### config.mk
export PLATFORM = ihp-sg13g2
export DESIGN_NAME = seq_pattern_gen
export DESIGN_NICKNAME = d
export VERILOG_FILES = /design/src/rtl/seq_game_pkg.sv /design/src/rtl/lfsr8.sv /design/src/rtl/seq_pattern_gen.sv
export SDC_FILE = /design/constraint.sdc
export NUM_CORES = 1
export LEC_CHECK = 0
export BUFFER_PORTS_ARGS = -buffer_cell sg13g2_buf_4
export CORE_MARGIN = 25
export CORE_UTILIZATION = 32
export DETAILED_ROUTE_END_ITERATION = 8
export GPL_TIMING_DRIVEN = 0
export SLEW_MARGIN = 10
export SYNTH_ARGS = -nofsm -noshare
export SYNTH_HDL_FRONTEND = slang
export SYNTH_SLANG_ARGS = --single-unit
### constraint.sdc
create_clock -name CLK -period 3.2 [get_ports CLK]
set_input_delay 0.64 -clock CLK [delete_from_list [all_inputs] [get_ports CLK]]
set_output_delay 0.64 -clock CLK [all_outputs]
set_load 0.05 [all_outputs]
### src/rtl/seq_game_pkg.sv
// seq_game_pkg: shared state encoding and LFSR constants for the button-press game
package seq_game_pkg;

    typedef enum logic [2:0] {IDLE, NEWPAT, SHOW, WAIT, RESULT, PASS, FAIL} state_t;

    localparam logic [7:0] LFSR_TAPS = 8'hB8;
    localparam logic [7:0] LFSR_SEED = 8'hA5;

endpackage

### src/rtl/lfsr8.sv
// lfsr8: free-running 8-bit Galois LFSR; a nonzero seed keeps it off the all-zero state
module lfsr8
    import seq_game_pkg::*;
(
    input  logic       CLK,
    input  logic       RST,
    output logic [7:0] Q
);

    // shift right, folding the taps back in whenever a one drops out of bit 0
    always_ff @(posedge CLK or posedge RST)
        if (RST) Q <= LFSR_SEED;
        else     Q <= Q[0] ? (Q >> 1) ^ LFSR_TAPS : Q >> 1;

endmodule

### src/rtl/seq_pattern_gen.sv
// seq_pattern_gen: shows a random target, waits for the player's submit and scores the checker's match
module seq_pattern_gen
    import seq_game_pkg::*;
#(
    parameter logic [31:0] SHOW_BASE   = 32'd100_000_000,
    parameter logic [31:0] SHOW_STEP   = 32'd6_000_000,
    parameter logic [31:0] SHOW_MIN    = 32'd10_000_000,
    parameter logic [31:0] TIMEOUT_CYC = 32'd500_000_000,
    parameter logic [31:0] RESULT_WIN  = 32'd12,
    parameter logic [3:0]  MAX_LEVEL   = 4'd15
) (
    input  logic       CLK,
    input  logic       RST,
    input  logic       START_BTN,
    input  logic       SUB_BTN,
    input  logic       MATCH,
    output logic [7:0] TARGET,
    output logic [7:0] LEDS,
    output logic [7:0] SCORE,
    output logic [3:0] LEVEL,
    output logic       ACTIVE,
    output logic       PASS_P,
    output logic       FAIL_P
);

    state_t      state, state_nx;
    logic [31:0] cnt, cnt_nx;
    logic [7:0]  target_nx, score_nx;
    logic [3:0]  level_nx;
    logic [7:0]  lfsr_q;
    logic        start_q, sub_q, start_e, sub_e;
    logic [31:0] dec, show_len;

    lfsr8 u_lfsr (
        .CLK (CLK),
        .RST (RST),
        .Q   (lfsr_q)
    );

    // the window shrinks per level; the clamp fires before the subtraction could wrap
    assign dec      = 32'(LEVEL) * SHOW_STEP;
    assign show_len = (SHOW_BASE > SHOW_MIN && dec < SHOW_BASE - SHOW_MIN) ? SHOW_BASE - dec : SHOW_MIN;

    // registered rising-edge pulses, one cycle behind the buttons like the checker's GO
    always_ff @(posedge CLK or posedge RST)
        if (RST) begin
            start_q <= 1'b0;
            sub_q   <= 1'b0;
            start_e <= 1'b0;
            sub_e   <= 1'b0;
        end else begin
            start_q <= START_BTN;
            sub_q   <= SUB_BTN;
            start_e <= START_BTN & ~start_q;
            sub_e   <= SUB_BTN & ~sub_q;
        end

    // state, phase counter, target and scoring registers
    always_ff @(posedge CLK or posedge RST)
        if (RST) begin
            state  <= IDLE;
            cnt    <= '0;
            TARGET <= '0;
            SCORE  <= '0;
            LEVEL  <= '0;
        end else begin
            state  <= state_nx;
            cnt    <= cnt_nx;
            TARGET <= target_nx;
            SCORE  <= score_nx;
            LEVEL  <= level_nx;
        end

    // next-state, counter reloads and per-state outputs
    always_comb begin
        state_nx  = state;
        cnt_nx    = cnt;
        target_nx = TARGET;
        score_nx  = SCORE;
        level_nx  = LEVEL;
        LEDS      = '0;
        ACTIVE    = 1'b0;
        PASS_P    = 1'b0;
        FAIL_P    = 1'b0;
        case (state)
            IDLE: if (start_e) begin
                score_nx = '0;
                level_nx = '0;
                state_nx = NEWPAT;
            end
            NEWPAT: begin
                ACTIVE    = 1'b1;
                target_nx = lfsr_q;
                cnt_nx    = show_len - 32'd1;
                state_nx  = SHOW;
            end
            SHOW: begin
                ACTIVE   = 1'b1;
                LEDS     = TARGET;
                state_nx = (cnt == '0) ? WAIT : SHOW;
                cnt_nx   = (cnt == '0) ? TIMEOUT_CYC - 32'd1 : cnt - 32'd1;
            end
            WAIT: begin
                ACTIVE   = 1'b1;
                state_nx = sub_e ? RESULT : (cnt == '0) ? FAIL : WAIT;
                cnt_nx   = sub_e ? RESULT_WIN - 32'd1 : cnt - 32'd1;
            end
            RESULT: begin
                ACTIVE   = 1'b1;
                state_nx = MATCH ? PASS : (cnt == '0) ? FAIL : RESULT;
                cnt_nx   = cnt - 32'd1;
            end
            PASS: begin
                PASS_P   = 1'b1;
                score_nx = (SCORE == 8'hFF) ? SCORE : SCORE + 8'd1;
                level_nx = (LEVEL >= MAX_LEVEL) ? MAX_LEVEL : LEVEL + 4'd1;
                state_nx = NEWPAT;
            end
            FAIL: begin
                FAIL_P   = 1'b1;
                level_nx = '0;
                state_nx = IDLE;
            end
            default: state_nx = IDLE;
        endcase
    end

endmodule

### After elaboration in Yosys (flattened, before gate mapping)

Index checks and enable logic that the tools add are counted.

| word-level totals | value |
|---|---|
| register bits | 67 |
| output and inout port bits | 31 |
| input bits | 5 |
| logic and storage cells | 62 |

| operators by class | value |
|---|---|
| mux-type cells | 22 |
| equal/unequal tests | 9 |
| multiply operators | 1 |
| add/subtract/negate cells | 5 |
| order comparisons | 2 |
| reduce and logical (&&, ||, !) cells | 8 |
| bitwise logic cells | 5 |

Operators with widths:

| cell | count |
|---|---|
| $pmux 32 s4 | 1 |
| $mux 32 | 3 |
| $sub 32x1->32 const B | 2 |
| $logic_not 32->1 | 1 |
| $mux 8 | 4 |
| $sub 27x27->28 const A | 1 |
| $lt 27x27->1 const B | 1 |
| $mul 4x16->20 const B | 1 |
| $pmux 3 s6 | 1 |
| $pmux 8 s2 | 1 |
| $pmux 4 s3 | 1 |
| $eq 3x3->1 const B | 3 |
| $mux 3 | 3 |
| $add 8x1->8 const B | 1 |
| $eq 8x8->1 const B | 1 |
| $mux 4 | 2 |
| $eq 3x2->1 const B | 2 |
| $add 4x1->4 const B | 1 |
| $ge 4x4->1 const B | 1 |
| $mux 1 | 4 |
| $mux 2 | 2 |
| $ne 2x2->1 const B | 2 |
| $not 3->4 | 1 |
| $reduce_bool 4->1 | 1 |
| 9 further kinds | 11 |

### Longest topological paths before layout

Gate-level depths: netlist (run 1).

| logic depth | value |
|---|---|
| word-level depth | 5 |
| depth in mapped cells | 9 |
| depth with buffers taken out | 7 |

### By module

A second synthesis (run 1) with hierarchy kept.

| unflattened totals | value |
|---|---|
| cell total of the unflattened synthesis | 506 |
| area, all modules | 7512.8 µm² |

By module, submodules not included:

| module | cells an instance | instances | area an instance (µm²) | sequential area each (µm²) |
|---|---|---|---|---|
| seq_pattern_gen | 488 | 1 | 7039.2 | 2890.3 |
| lfsr8 | 18 | 1 | 473.6 | 391.9 |

### Least setup slack after synthesis (run 1)

No wires, ideal clock.

| timing path | value |
|---|---|
| path kind | reg-to-output |
| from | register state[1] |
| to | output port LEDS[0] |
| cell stages (with the launch flop) | 8 |
| path buffers | 3 |
| required time | 2.560 ns |
| arrival time | 1.049 ns |
| setup slack | 1.511 ns |
| path through | dfrbpq_1 > buf_1 > buf_2 > inv_1 > nor2_1 > nor2b_1 > buf_1 > and2_1 |

| on the way | value |
|---|---|
| word-level cells in the longest chain between the ends | 2 |

RTL lines:

| what | RTL line | source |
|---|---|---|
| start, declared | seq_pattern_gen.sv:26 | `state_t state, state_nx;` |
| start signal, assigned | seq_pattern_gen.sv:67 | `state <= state_nx;` |
| $eq 3x2->1 | seq_pattern_gen.sv:85 | `case (state)` |
| $mux 8 | seq_pattern_gen.sv:85 |  |
| end, declared | seq_pattern_gen.sv:18 | `output logic [7:0] LEDS,` |

Every way passes these cells.

### Final worst setup path (run 1)

| timing path | value |
|---|---|
| from | register state[0] |
| to | output port ACTIVE |

| on the way | value |
|---|---|
| word-level cells in the longest chain between the ends | 3 |
| elaborated cells between the ends (all ways) | 6 |
| those cells by class | eq/ne: 4; mux: 1; reduce/logical: 1 |

RTL lines:

| what | RTL line | source |
|---|---|---|
| $eq 3x3->1, or another cell as far along | seq_pattern_gen.sv:85 |  |
| $reduce_or 4->1 (no line) (*) | - |  |
| $mux 1 (*) | seq_pattern_gen.sv:85 |  |
| end, declared | seq_pattern_gen.sv:21 | `output logic ACTIVE,` |

Every way passes the cells marked *; elsewhere a longest branch is shown, timed or not.

==> run_results.csv, run 1 <==
group,metric,value,unit
sta,layout_min_cycle_time,2580,ps
route,drtPass1Iterations,4,
route,vias,3768,
floorplan,start_util,32.5,%
run,max_cap_viol_count,0,
run_status,violations,"fanout limit",
layout,regArea,3280,µm²
global_routing,grt_pass1_vias,3749,
sta,tns,0,ps
cts,ctsResizeCount,0,
power,peakVddDrop,3470,µV
synthesis,ys_warn_count,1,
synthesis,synth_area_leader_cell,"dfrbpq_1",
route,vias_per_cell,6.58,
placement,dpl.hpwl,12200,µm
setup_path,slowest_delay,220,ps
cts,cts.sinks,67,
layout,drive_above_1_share,11.7,%
synthesis,yosysMostFrequentCell,"dfrbpq_1",
global_routing,globalRouteOverflowTotal,0,
layout,layout.nets,567,
floorplan,io_pins,36,
sta,fin_crit_sh,80.5,%
sta,tightestPinTransition,396,ps
global_routing,grt_pass1_wl,25400,µm
sta,rsz0062_at_grt,"no",
setup_path,crit_required,2560,ps
cts,cts_buffers,17,
power,p_leak,874,nW
layout,multi_input_area,3360,µm²
sta,slew_headroom,84.2,%
setup_path,arrival,1940,ps
setup_path,ff2ff_setup_slack,1390,ps
cts,cts_buffer_depth,2,
placement,dpl_cell_area,7860,µm²
layout,areaGrowthSynthToFinish,22.1,%
cts,tritoncts,"built",
sta,setup_viol,0,
setup_path,worstPathCellList,"buf_1 > nor2_1 > xnor2_1 > buf_4 > buf_1 > inv_1 > buf_1 > buf_1 > buf_4",
global_routing,grt_usage,5.69,%
synthesis,yosys-top-cells-area,"dfrbpq_1 46%, o21ai_1 7.5%, nand2_1 4.0%",
sta,final-hold-violation-count,0,
cts,h-tree-depth,4,
synthesis,synth_nets,480,
route,drc,0,
sta,fmax,388,MHz
setup_path,crit_path_frequent_cell,"buf_1",
route,ant_nets,0,
synthesis,synthSimpleGateAreaFrac,25.1,%
floorplan,tap_cells,0,
setup_path,slowest_stage,"inv_1",
floorplan,core-area,21900,µm²
synthesis,synth_top_cell_area_share,46.2,%
synthesis,synth_comb_area_leader,"simple AND/OR/NAND/NOR gates",
power,power-per-cell-area,471,nW/µm²
synthesis,syn_area,7110,µm²
synthesis,yosys_register_bits,67,
floorplan,die_area,39600,µm²
cts,postCtsSetupBuffers,0,
synthesis,muxShareOfSynthArea,1.53,%
cts,ctsRootBufferMaster,"buf_8",
setup_path,crit_fanout,8,
layout,final_cells,573,
run_status,status,"finished with violations",
synthesis,synth.distinct_cells,32,
synthesis,avgSynthCellArea,15.0,µm²
setup_path,end_kind,"output pin",
placement,place_congestion,0.489,
sta,fanout_violations,1,
floorplan,die-height,199,µm
layout,stdcell_area,8680,µm²
cts,clkTransAtPathRegs,30,ps
sta,slew_viol_final,0,
cts,cts-hold-fix-buffers,0,
route,first_iter_violations,226,
floorplan,rows,39,
synthesis,synth-compound-area-share,18.3,%
synthesis,synth_top_flop_cell,"dfrbpq_1",
global_routing,grt_max_degree,17,
route,wire_per_inst,27.8,µm
synthesis,synthXorXnorAreaFrac,2.25,%
placement,io_buffers,35,
route,wirelength,15900,µm
setup_path,critPathKind,"register to output pin",
setup_path,startpoint_type,"register",
layout,n_antenna_cell,0,
sta,skew,4.56,ps
global_routing,antenna_found_initial,0,
floorplan,die_width,199,µm
synthesis,synth_common_cells,"67 x dfrbpq_1, 59 x o21ai_1, 39 x nand2_1, 34 x inv_1, 31 x nor2_1",
layout,fillers,1379,
synthesis,synth_cells,475,
sta,whs,228,ps
synthesis,ys_seq_area_share,46.2,%
placement,placedCellCount,543,
hold_path,min_path_type,"register to register",
cts,clock_latency,290,ps
report_power, final:
group | switching [mW] | total, mW | internal [mW]
registers | 0.108 | 1.57 | 1.46
logic | 0.922 | 1.44 | 0.518
clock network | 0.318 | 1.08 | 0.759
total | 1.35 | 4.08 | 2.73
area by class of cell:
class                   count  share of cell area [%]
inverters                  34                    2.13
flip-flops and latches     67                    37.8
multi-input cells         338                    38.7
repair buffers             68                    8.62
plain buffers              36                    3.28
clock buffers              17                    8.64
clock inverters            13                   0.816
registers in the layout, indices dropped and copies added, names as in the netlist, 3 cells and up:
| register | count |
|---|---|
| SCORE | 8 |
| state | 3 |
| TARGET | 8 |
| cnt | 32 |
| u_lfsr.Q | 8 |
| LEVEL | 4 |
routing by layer:
metal / global-route usage (%) / part of all wire [%] / wire [µm] / up-vias
Metal2: 14.0 / 50 / 7930 / 1717
Metal5: 0 / 0.23 / 37 / -
Metal3: 8.93 / 45 / 7150 / 152
Metal1: - / - / - / 1895
Metal4: 0.406 / 5.2 / 830 / 4
worst max-delay path, delay by kind of cell (launching register included):
family	cells	cell delay, ps
buffers and inverters	7	1180
flip-flops	1	160
AND/OR/NAND/NOR	1	160
XOR/XNOR	1	130
layout by cell type (no fill, tap or decap), types with 5 or more instances in the layout:
| master | synthesis | routed |
|---|---|---|
| dfrbpq_1 | 67 | 67 |
| buf_1 | 29 | 62 |
| o21ai_1 | 59 | 59 |
| inv_1 | 34 | 47 |
| nand2_1 | 39 | 39 |
| buf_4 | 2 | 37 |
| nor2_1 | 31 | 31 |
| a21oi_1 | 27 | 27 |
| nand3_1 | 26 | 26 |
| and2_1 | 18 | 18 |
| a22oi_1 | 17 | 17 |
| buf_16 | 0 | 16 |
| nor2b_1 | 14 | 14 |
| nand2b_1 | 14 | 14 |
| nor3_1 | 13 | 13 |
| a21o_1 | 13 | 13 |
| a221oi_1 | 12 | 12 |
| nand3b_1 | 8 | 8 |
| xnor2_1 | 7 | 7 |
| mux2_1 | 6 | 6 |
| buf_2 | 5 | 5 |
| and3_1 | 5 | 5 |
kinds of logic (layout without fill, tap and decap cells):
logic type	Yosys count	in the layout
buffers and inverters	70	168
multiplexers	6	6
AND/OR/NAND/NOR	193	193
flip-flops	67	67
XOR/XNOR	11	11
AO/OA/AOI/OAI	128	128
final timing paths:
check,depth (start not counted),from,end
worst max-delay path,9,state[0],ACTIVE
worst min-delay path,1,sub_q,sub_e
worst max register to register,11,state[0],cnt[8]
worst min register to register,1,sub_q,sub_e
max in group asynchronous,5,RST,cnt[3]
min in group asynchronous,3,RST,cnt[27]
through the flow:
stage               power, mW  utilization (%)  setup slack (ps)
global placement         2.93             34.8               655
floorplan                2.52                -              1180
detailed placement       3.01             35.9               926
finish                   4.08             39.7               625
global route             4.31             39.7               434
CTS                      4.10             39.7               594
Note: power is estimated with default switching activity, not from simulation.
==> inputs of run 2 (changes only) <==
==> constraint.sdc (replaced) <==
create_clock -name CLK -period 2.4 [get_ports CLK]
set_input_delay 0.48 -clock CLK [delete_from_list [all_inputs] [get_ports CLK]]
set_output_delay 0.48 -clock CLK [all_outputs]
set_load 0.05 [all_outputs]
==> run 2 against run 1 <==
- the run still ends with fanout limit unresolved
- final cell count unchanged
- first-iteration DRC count is 10% higher
- clock skew increased by 0.53 ps
- critical path depth did not move
- non-clock buffer count unchanged
- critical endpoint unchanged
- highest routed layer unchanged
==> run_results.csv, run 2 (synthesis gave the netlist of run 1 again) <==
group,metric,value,unit
global_routing,globalRouteOverflowTotal,0,
setup_path,crit_fanout,8,
layout,final_cell_mix,"67 x dfrbpq_1, 59 x buf_1, 59 x o21ai_1",
cts,cts.sinks,67,
layout,layout.nets,567,
cts,clock_latency,300,ps
setup_path,worstPathCellList,"buf_1 > nor2_1 > xnor2_1 > buf_4 > buf_2 > inv_2 > buf_1 > buf_2 > buf_4",
cts,ctsRootBufferMaster,"buf_8",
global_routing,antenna_found_initial,0,
cts,cts_buffer_depth,2,
global_routing,grt_pass1_wl,25500,µm
route,wire_per_inst,27.9,µm
route,vias,3767,
floorplan,die_width,199,µm
floorplan,start_util,32.5,%
sta,slew_viol_final,0,
power,power-per-cell-area,629,nW/µm²
sta,setup_viol,0,
power,swShare,33.0,%
layout,final_cells,573,
sta,skew,5.09,ps
cts,clkTransAtPathRegs,30,ps
route,first_iter_violations,249,
sta,slew_headroom,85.2,%
power,p_leak,874,nW
sta,whs,228,ps
power,p_int,3.65,mW
layout,n_antenna_cell,0,
placement,io_buffers,35,
layout,drive_above_1_share,12.4,%
setup_path,slowest_stage,"dfrbpq_1",
global_routing,grt_usage,5.69,%
run_status,violations,"fanout limit",
layout,largest-register,"cnt",
setup_path,critPathKind,"register to output pin",
power,power_frac_seq,38.2,%
placement,placedCellCount,543,
setup_path,slowest_delay,160,ps
cts,h-tree-depth,4,
hold_path,min_path_type,"register to register",
sta,tns,0,ps
sta,fin_crit_sh,90.7,%
layout,areaGrowthSynthToFinish,22.2,%
layout,fillers,1379,
route,wirelength,16000,µm
cts,cts_buffers,17,
route,drtPass1Iterations,4,
floorplan,rows,39,
setup_path,startpoint_type,"register",
layout,largest_reg_flops,32,
global_routing,grt_pass1_vias,3754,
global_routing,grt_max_degree,17,
route,ant_nets,0,
power,power.total,5.46,mW
run_status,status,"finished with violations",
power,pwr-share-comb,35.5,%
placement,place_congestion,0.489,
sta,final-hold-violation-count,0,
route,drc,0,
run,max_cap_viol_count,0,
power,p_switching,1.80,mW
cts,tritoncts,"built",
sta,fanout_violations,1,
sta,tightestPinTransition,372,ps
cts,postCtsSetupBuffers,0,
floorplan,io_pins,36,
setup_path,end_kind,"output pin",
floorplan,tap_cells,0,
floorplan,die_area,39600,µm²
power,clockPowerShare,26.3,%
layout,layout_commonest_cell,"dfrbpq_1",
setup_path,arrival,1700,ps
placement,dpl.hpwl,12200,µm
floorplan,die-height,199,µm
route,vias_per_cell,6.57,
sta,layout_min_cycle_time,2180,ps
setup_path,crit_required,1920,ps
sta,rsz0062_at_grt,"no",
sta,fmax,459,MHz
power,peakVddDrop,4830,µV
placement,place_ws,286,ps
floorplan,core-area,21900,µm²
sta,timing.final.ws_setup,222,ps
-- run 2: cell types whose count changed in the layout (fill, tap and decap cells not counted) --
cell,delta
buf_2,+3
inv_2,+1
inv_1,-1
buf_1,-3
-- run 2: repair_timing --
action	in CTS	in global routing
endpoints found under the setup margin	1	9
hold buffers	0	0
pin swaps	0	0
gates resized for setup	1	3
-- run 2: final timing paths --
kind                            startpoint      end  slack (ps)  cells past startpoint
worst max-delay path              state[0]   ACTIVE         220                      9
worst min-delay path                 sub_q    sub_e         230                      1
worst max register to register      cnt[3]  cnt[13]         660                     10
worst min register to register       sub_q    sub_e         230                      1
max in group asynchronous              RST   cnt[3]        1150                      5
min in group asynchronous              RST  cnt[27]         610                      3
-- run 2: power by group through the flow --
stage          Sequential [mW]  Combinational [mW]  Clock [mW]
2_1_floorplan             2.19                1.17           0
3_3_place_gp              2.10                1.80           0
3_5_place_dp              2.10                1.91           0
4_1_cts                   2.09                1.93        1.45
5_1_grt                   2.12                2.13        1.51
6_report                  2.09                1.94        1.43
-- run 2: layout make-up --
cell class / instances / area [µm²] / share of cell area, %
clock buffers: 17 / 749 / 8.63
multi-input cells: 338 / 3360 / 38.7
plain buffers: 36 / 287 / 3.30
flip-flops and latches: 67 / 3280 / 37.8
inverters: 34 / 187 / 2.15
repair buffers: 68 / 751 / 8.65
clock inverters: 13 / 70.8 / 0.815
-- run 2: critical path: cells and delay by family (launching register included) --
family / cells / cell delay (ps)
buffers and inverters: 7 / 940
flip-flops: 1 / 160
AND/OR/NAND/NOR: 1 / 160
XOR/XNOR: 1 / 130
-- run 2: per-layer routing --
layer	wire (µm)	track usage, %	vias up
Metal5	32	0	-
Metal4	802	0.406	3
Metal3	7160	8.93	148
Metal2	7980	14.0	1724
Metal1	-	-	1892
-- run 2: stage by stage --
step | instance area [µm²] | utilization (%)
floorplan | 7110 | -
global route | 8680 | 39.7
finish | 8680 | 39.7
CTS | 8680 | 39.7
global placement | 7620 | 34.8
detailed placement | 7860 | 35.9
==> inputs of run 3 (changes only) <==
--- a/config.mk
+++ b/config.mk
@@ -5,6 +5,7 @@
 export SDC_FILE = /design/constraint.sdc
 export NUM_CORES = 1
 export LEC_CHECK = 0
+export ABC_AREA = 1
 export BUFFER_PORTS_ARGS = -buffer_cell sg13g2_buf_4
 export CORE_MARGIN = 25
 export CORE_UTILIZATION = 32
==> run 3 against run 2 <==
- the run still ends with fanout limit unresolved
- count of clock-buffer cells in the layout did not move
- sequential cell count is the same
- clock skew fell by 0.81 ps
- critical path type is now register to register
- non-clock buffer count down 6
- highest routed layer is now Metal4
- sequential power grew 2%
- critical path depth rose by 7
- hold slack gained 1.2 ps
- synthesized cell count up 0.21%
- synthesized area down 5.7%
- global-route usage decreased by 0.51 points
==> run_results.csv, run 3 <==
group,metric,value,unit
run_status,status,"finished with violations",
run_status,violations,"fanout limit",
route,route.metal3.wl,6270,µm
route,wirelength,14700,µm
setup_path,arrival,2550,ps
floorplan,die-height,195,µm
route,dr_wl_metal4,638,µm
cts,cts_buffer_depth,2,
setup_path,crit_fanout,7,
placement,place_congestion,0.479,
synthesis,yosys-top-cells-area,"dfrbpq_1 49%, o21ai_1 7.2%, nand2_1 7.0%",
placement,placedCellCount,536,
layout,drive_above_1_share,11.6,%
route,vias,3534,
layout,stdcell_area,8370,µm²
setup_path,crit_required,2560,ps
sta,fmax,419,MHz
sta,rsz0062_at_grt,"yes",
synthesis,synth_common_cells,"79 x inv_1, 67 x dfrbpq_1, 65 x nand2_1, 59 x nor2_1, 53 x o21ai_1",
cts,clock_latency,290,ps
power,power.total,5.30,mW
layout,n_antenna_cell,0,
cts,cts_buffers,17,
synthesis,yosysMostFrequentCell,"inv_1",
setup_path,critPathKind,"register to register",
global_routing,grt_pass1_wl,23000,µm
sta,slew_viol_final,0,
synthesis,synth_nets,481,
synthesis,synth.distinct_cells,25,
cts,cts.sinks,67,
sta,layout_min_cycle_time,2390,ps
sta,whs,229,ps
power,power-per-cell-area,633,nW/µm²
synthesis,ys_warn_count,1,
route,wire_per_inst,25.1,µm
synthesis,synth_area_leader_cell,"dfrbpq_1",
layout,areaGrowthSynthToFinish,24.9,%
run,max_cap_viol_count,0,
global_routing,grt_max_degree,17,
synthesis,avgSynthCellArea,14.1,µm²
global_routing,grt_usage,5.19,%
global_routing,grt_pass1_vias,3517,
floorplan,io_pins,36,
layout,layout.nets,580,
sta,fin_crit_sh,99.5,%
route,drtPass1Iterations,4,
cts,cts-hold-fix-buffers,0,
floorplan,die_width,195,µm
sta,tightestPinTransition,302,ps
sta,fanout_violations,1,
layout,largest-register,"cnt",
synthesis,synth_cells,476,
placement,dpl_cell_area,7390,µm²
floorplan,tap_cells,0,
cts,ctsRootBufferMaster,"buf_8",
layout,final_cell_mix,"92 x inv_1, 65 x dfrbpq_1, 64 x nand2_1",
route,wl_metal2,7820,µm
sta,setup_viol,0,
route,ant_nets,0,
cts,clkTransAtPathRegs,30,ps
cts,tritoncts,"built",
floorplan,die_area,37900,µm²
layout,fillers,1261,
placement,dpl.hpwl,10900,µm
setup_path,end_kind,"register",
sta,final-hold-violation-count,0,
sta,skew,4.29,ps
floorplan,rows,37,
cts,h-tree-depth,4,
global_routing,antenna_found_initial,0,
setup_path,startpoint_type,"register",
global_routing,globalRouteOverflowTotal,0,
synthesis,synth_top_flop_cell,"dfrbpq_1",
synthesis,ys_seq_area_share,49.0,%
hold_path,min_path_type,"register to register",
sta,slew_headroom,88.0,%
power,p_leak,785,nW
layout,layout_commonest_cell,"inv_1",
route,drc,0,
floorplan,start_util,33.3,%
route,first_iter_violations,234,
floorplan,core-area,20100,µm²
route,vias_per_cell,6.03,
layout,final_cells,586,
layout,largest_reg_flops,32,
synthesis,syn_area,6700,µm²
synthesis,yosys_register_bits,67,
placement,io_buffers,35,
synthesis,synth_top_cell_area_share,49.0,%
power,peakVddDrop,7540,µV
[run 3: cell types whose count changed after synthesis, moves of 9 or more]
| cell | change |
|---|---|
| a221oi_1 | -11 |
| nand3_1 | -10 |
| inv_1 | +45 |
| nor2_1 | +28 |
| nand2_1 | +26 |
| a21o_1 | -9 |
| buf_1 | -15 |
| and2_1 | -15 |
[run 3: worst paths after layout]
path                         from        end  slack, ps  cells after the start
setup / recovery           cnt[1]     cnt[8]         10                     16
hold / removal              sub_q      sub_e        230                      1
setup reg to reg           cnt[1]     cnt[8]         10                     16
hold reg to reg             sub_q      sub_e        230                      1
max in group asynchronous     RST  TARGET[4]       1160                      6
min in group asynchronous     RST     cnt[3]        550                      3
[run 3: cells by family (layout without fill, tap and decap cells)]
logic type                Yosys count  after routing  synth area share [%]
buffers and inverters              97            207                  8.93
DFF                                67             67                  49.0
and+or+nand+nor                   185            185                  22.7
AOI/OAI and AO/OA                 109            109                  15.5
xor gates and xnor gates           18             18                  3.90
[run 3: repair_timing]
action                                  4_1_cts  5_1_grt
endpoints found under the setup margin       21       20
gates resized for setup                       1        4
pin swaps                                     9       15
setup buffers                                10       10
[run 3: metal layers]
metal   track usage, %  vias to the layer above  part of all wire, %
Metal1               -                     1806                    -
Metal2            12.9                     1605                   53
Metal3            8.26                      123                   43
Metal4          0.0800                        0                  4.3
Metal5               0                        -                    0
[run 3: area by class of cell]
type / instances / area (µm²) / share of cell area (%)
multi-input cells: 312 / 2830 / 33.8
clock inverters: 13 / 70.8 / 0.845
plain buffers: 18 / 169 / 2.02
repair buffers: 80 / 836 / 9.99
flip-flops and latches: 67 / 3290 / 39.2
inverters: 79 / 430 / 5.14
clock buffers: 17 / 749 / 8.95
[run 3: stage by stage]
step	setup TNS (ps)	setup WS [ps]	util [%]
2_1_floorplan	-29.5	-14.2	-
5_1_grt	-2550	-227	41.6
3_3_place_gp	-8500	-590	35.8
6_report	0	11.5	41.6
4_1_cts	-620	-104	41.1
3_5_place_dp	-11670	-759	36.7
[run 3: worst max-delay path, stage by stage, from the launching register on]
cell and delay [ps]:
dfrbpq_2 180, nor2_2 80, nand4_1 160, nor3_2 130
nand4_1 180, nor3_2 130, nand4_1 170, nor3_2 110
nand4_1 170, nor3_2 130, nand3_1 110, buf_4 100
nor3_2 130, nand3_1 130, buf_4 130, nand2_2 110
o21ai_1 110
[run 3: power breakdown]
group / switching (mW) / total, mW / internal, mW
logic: 1.13 / 1.73 / 0.599
registers: 0.161 / 2.14 / 1.98
clock network: 0.413 / 1.43 / 1.01
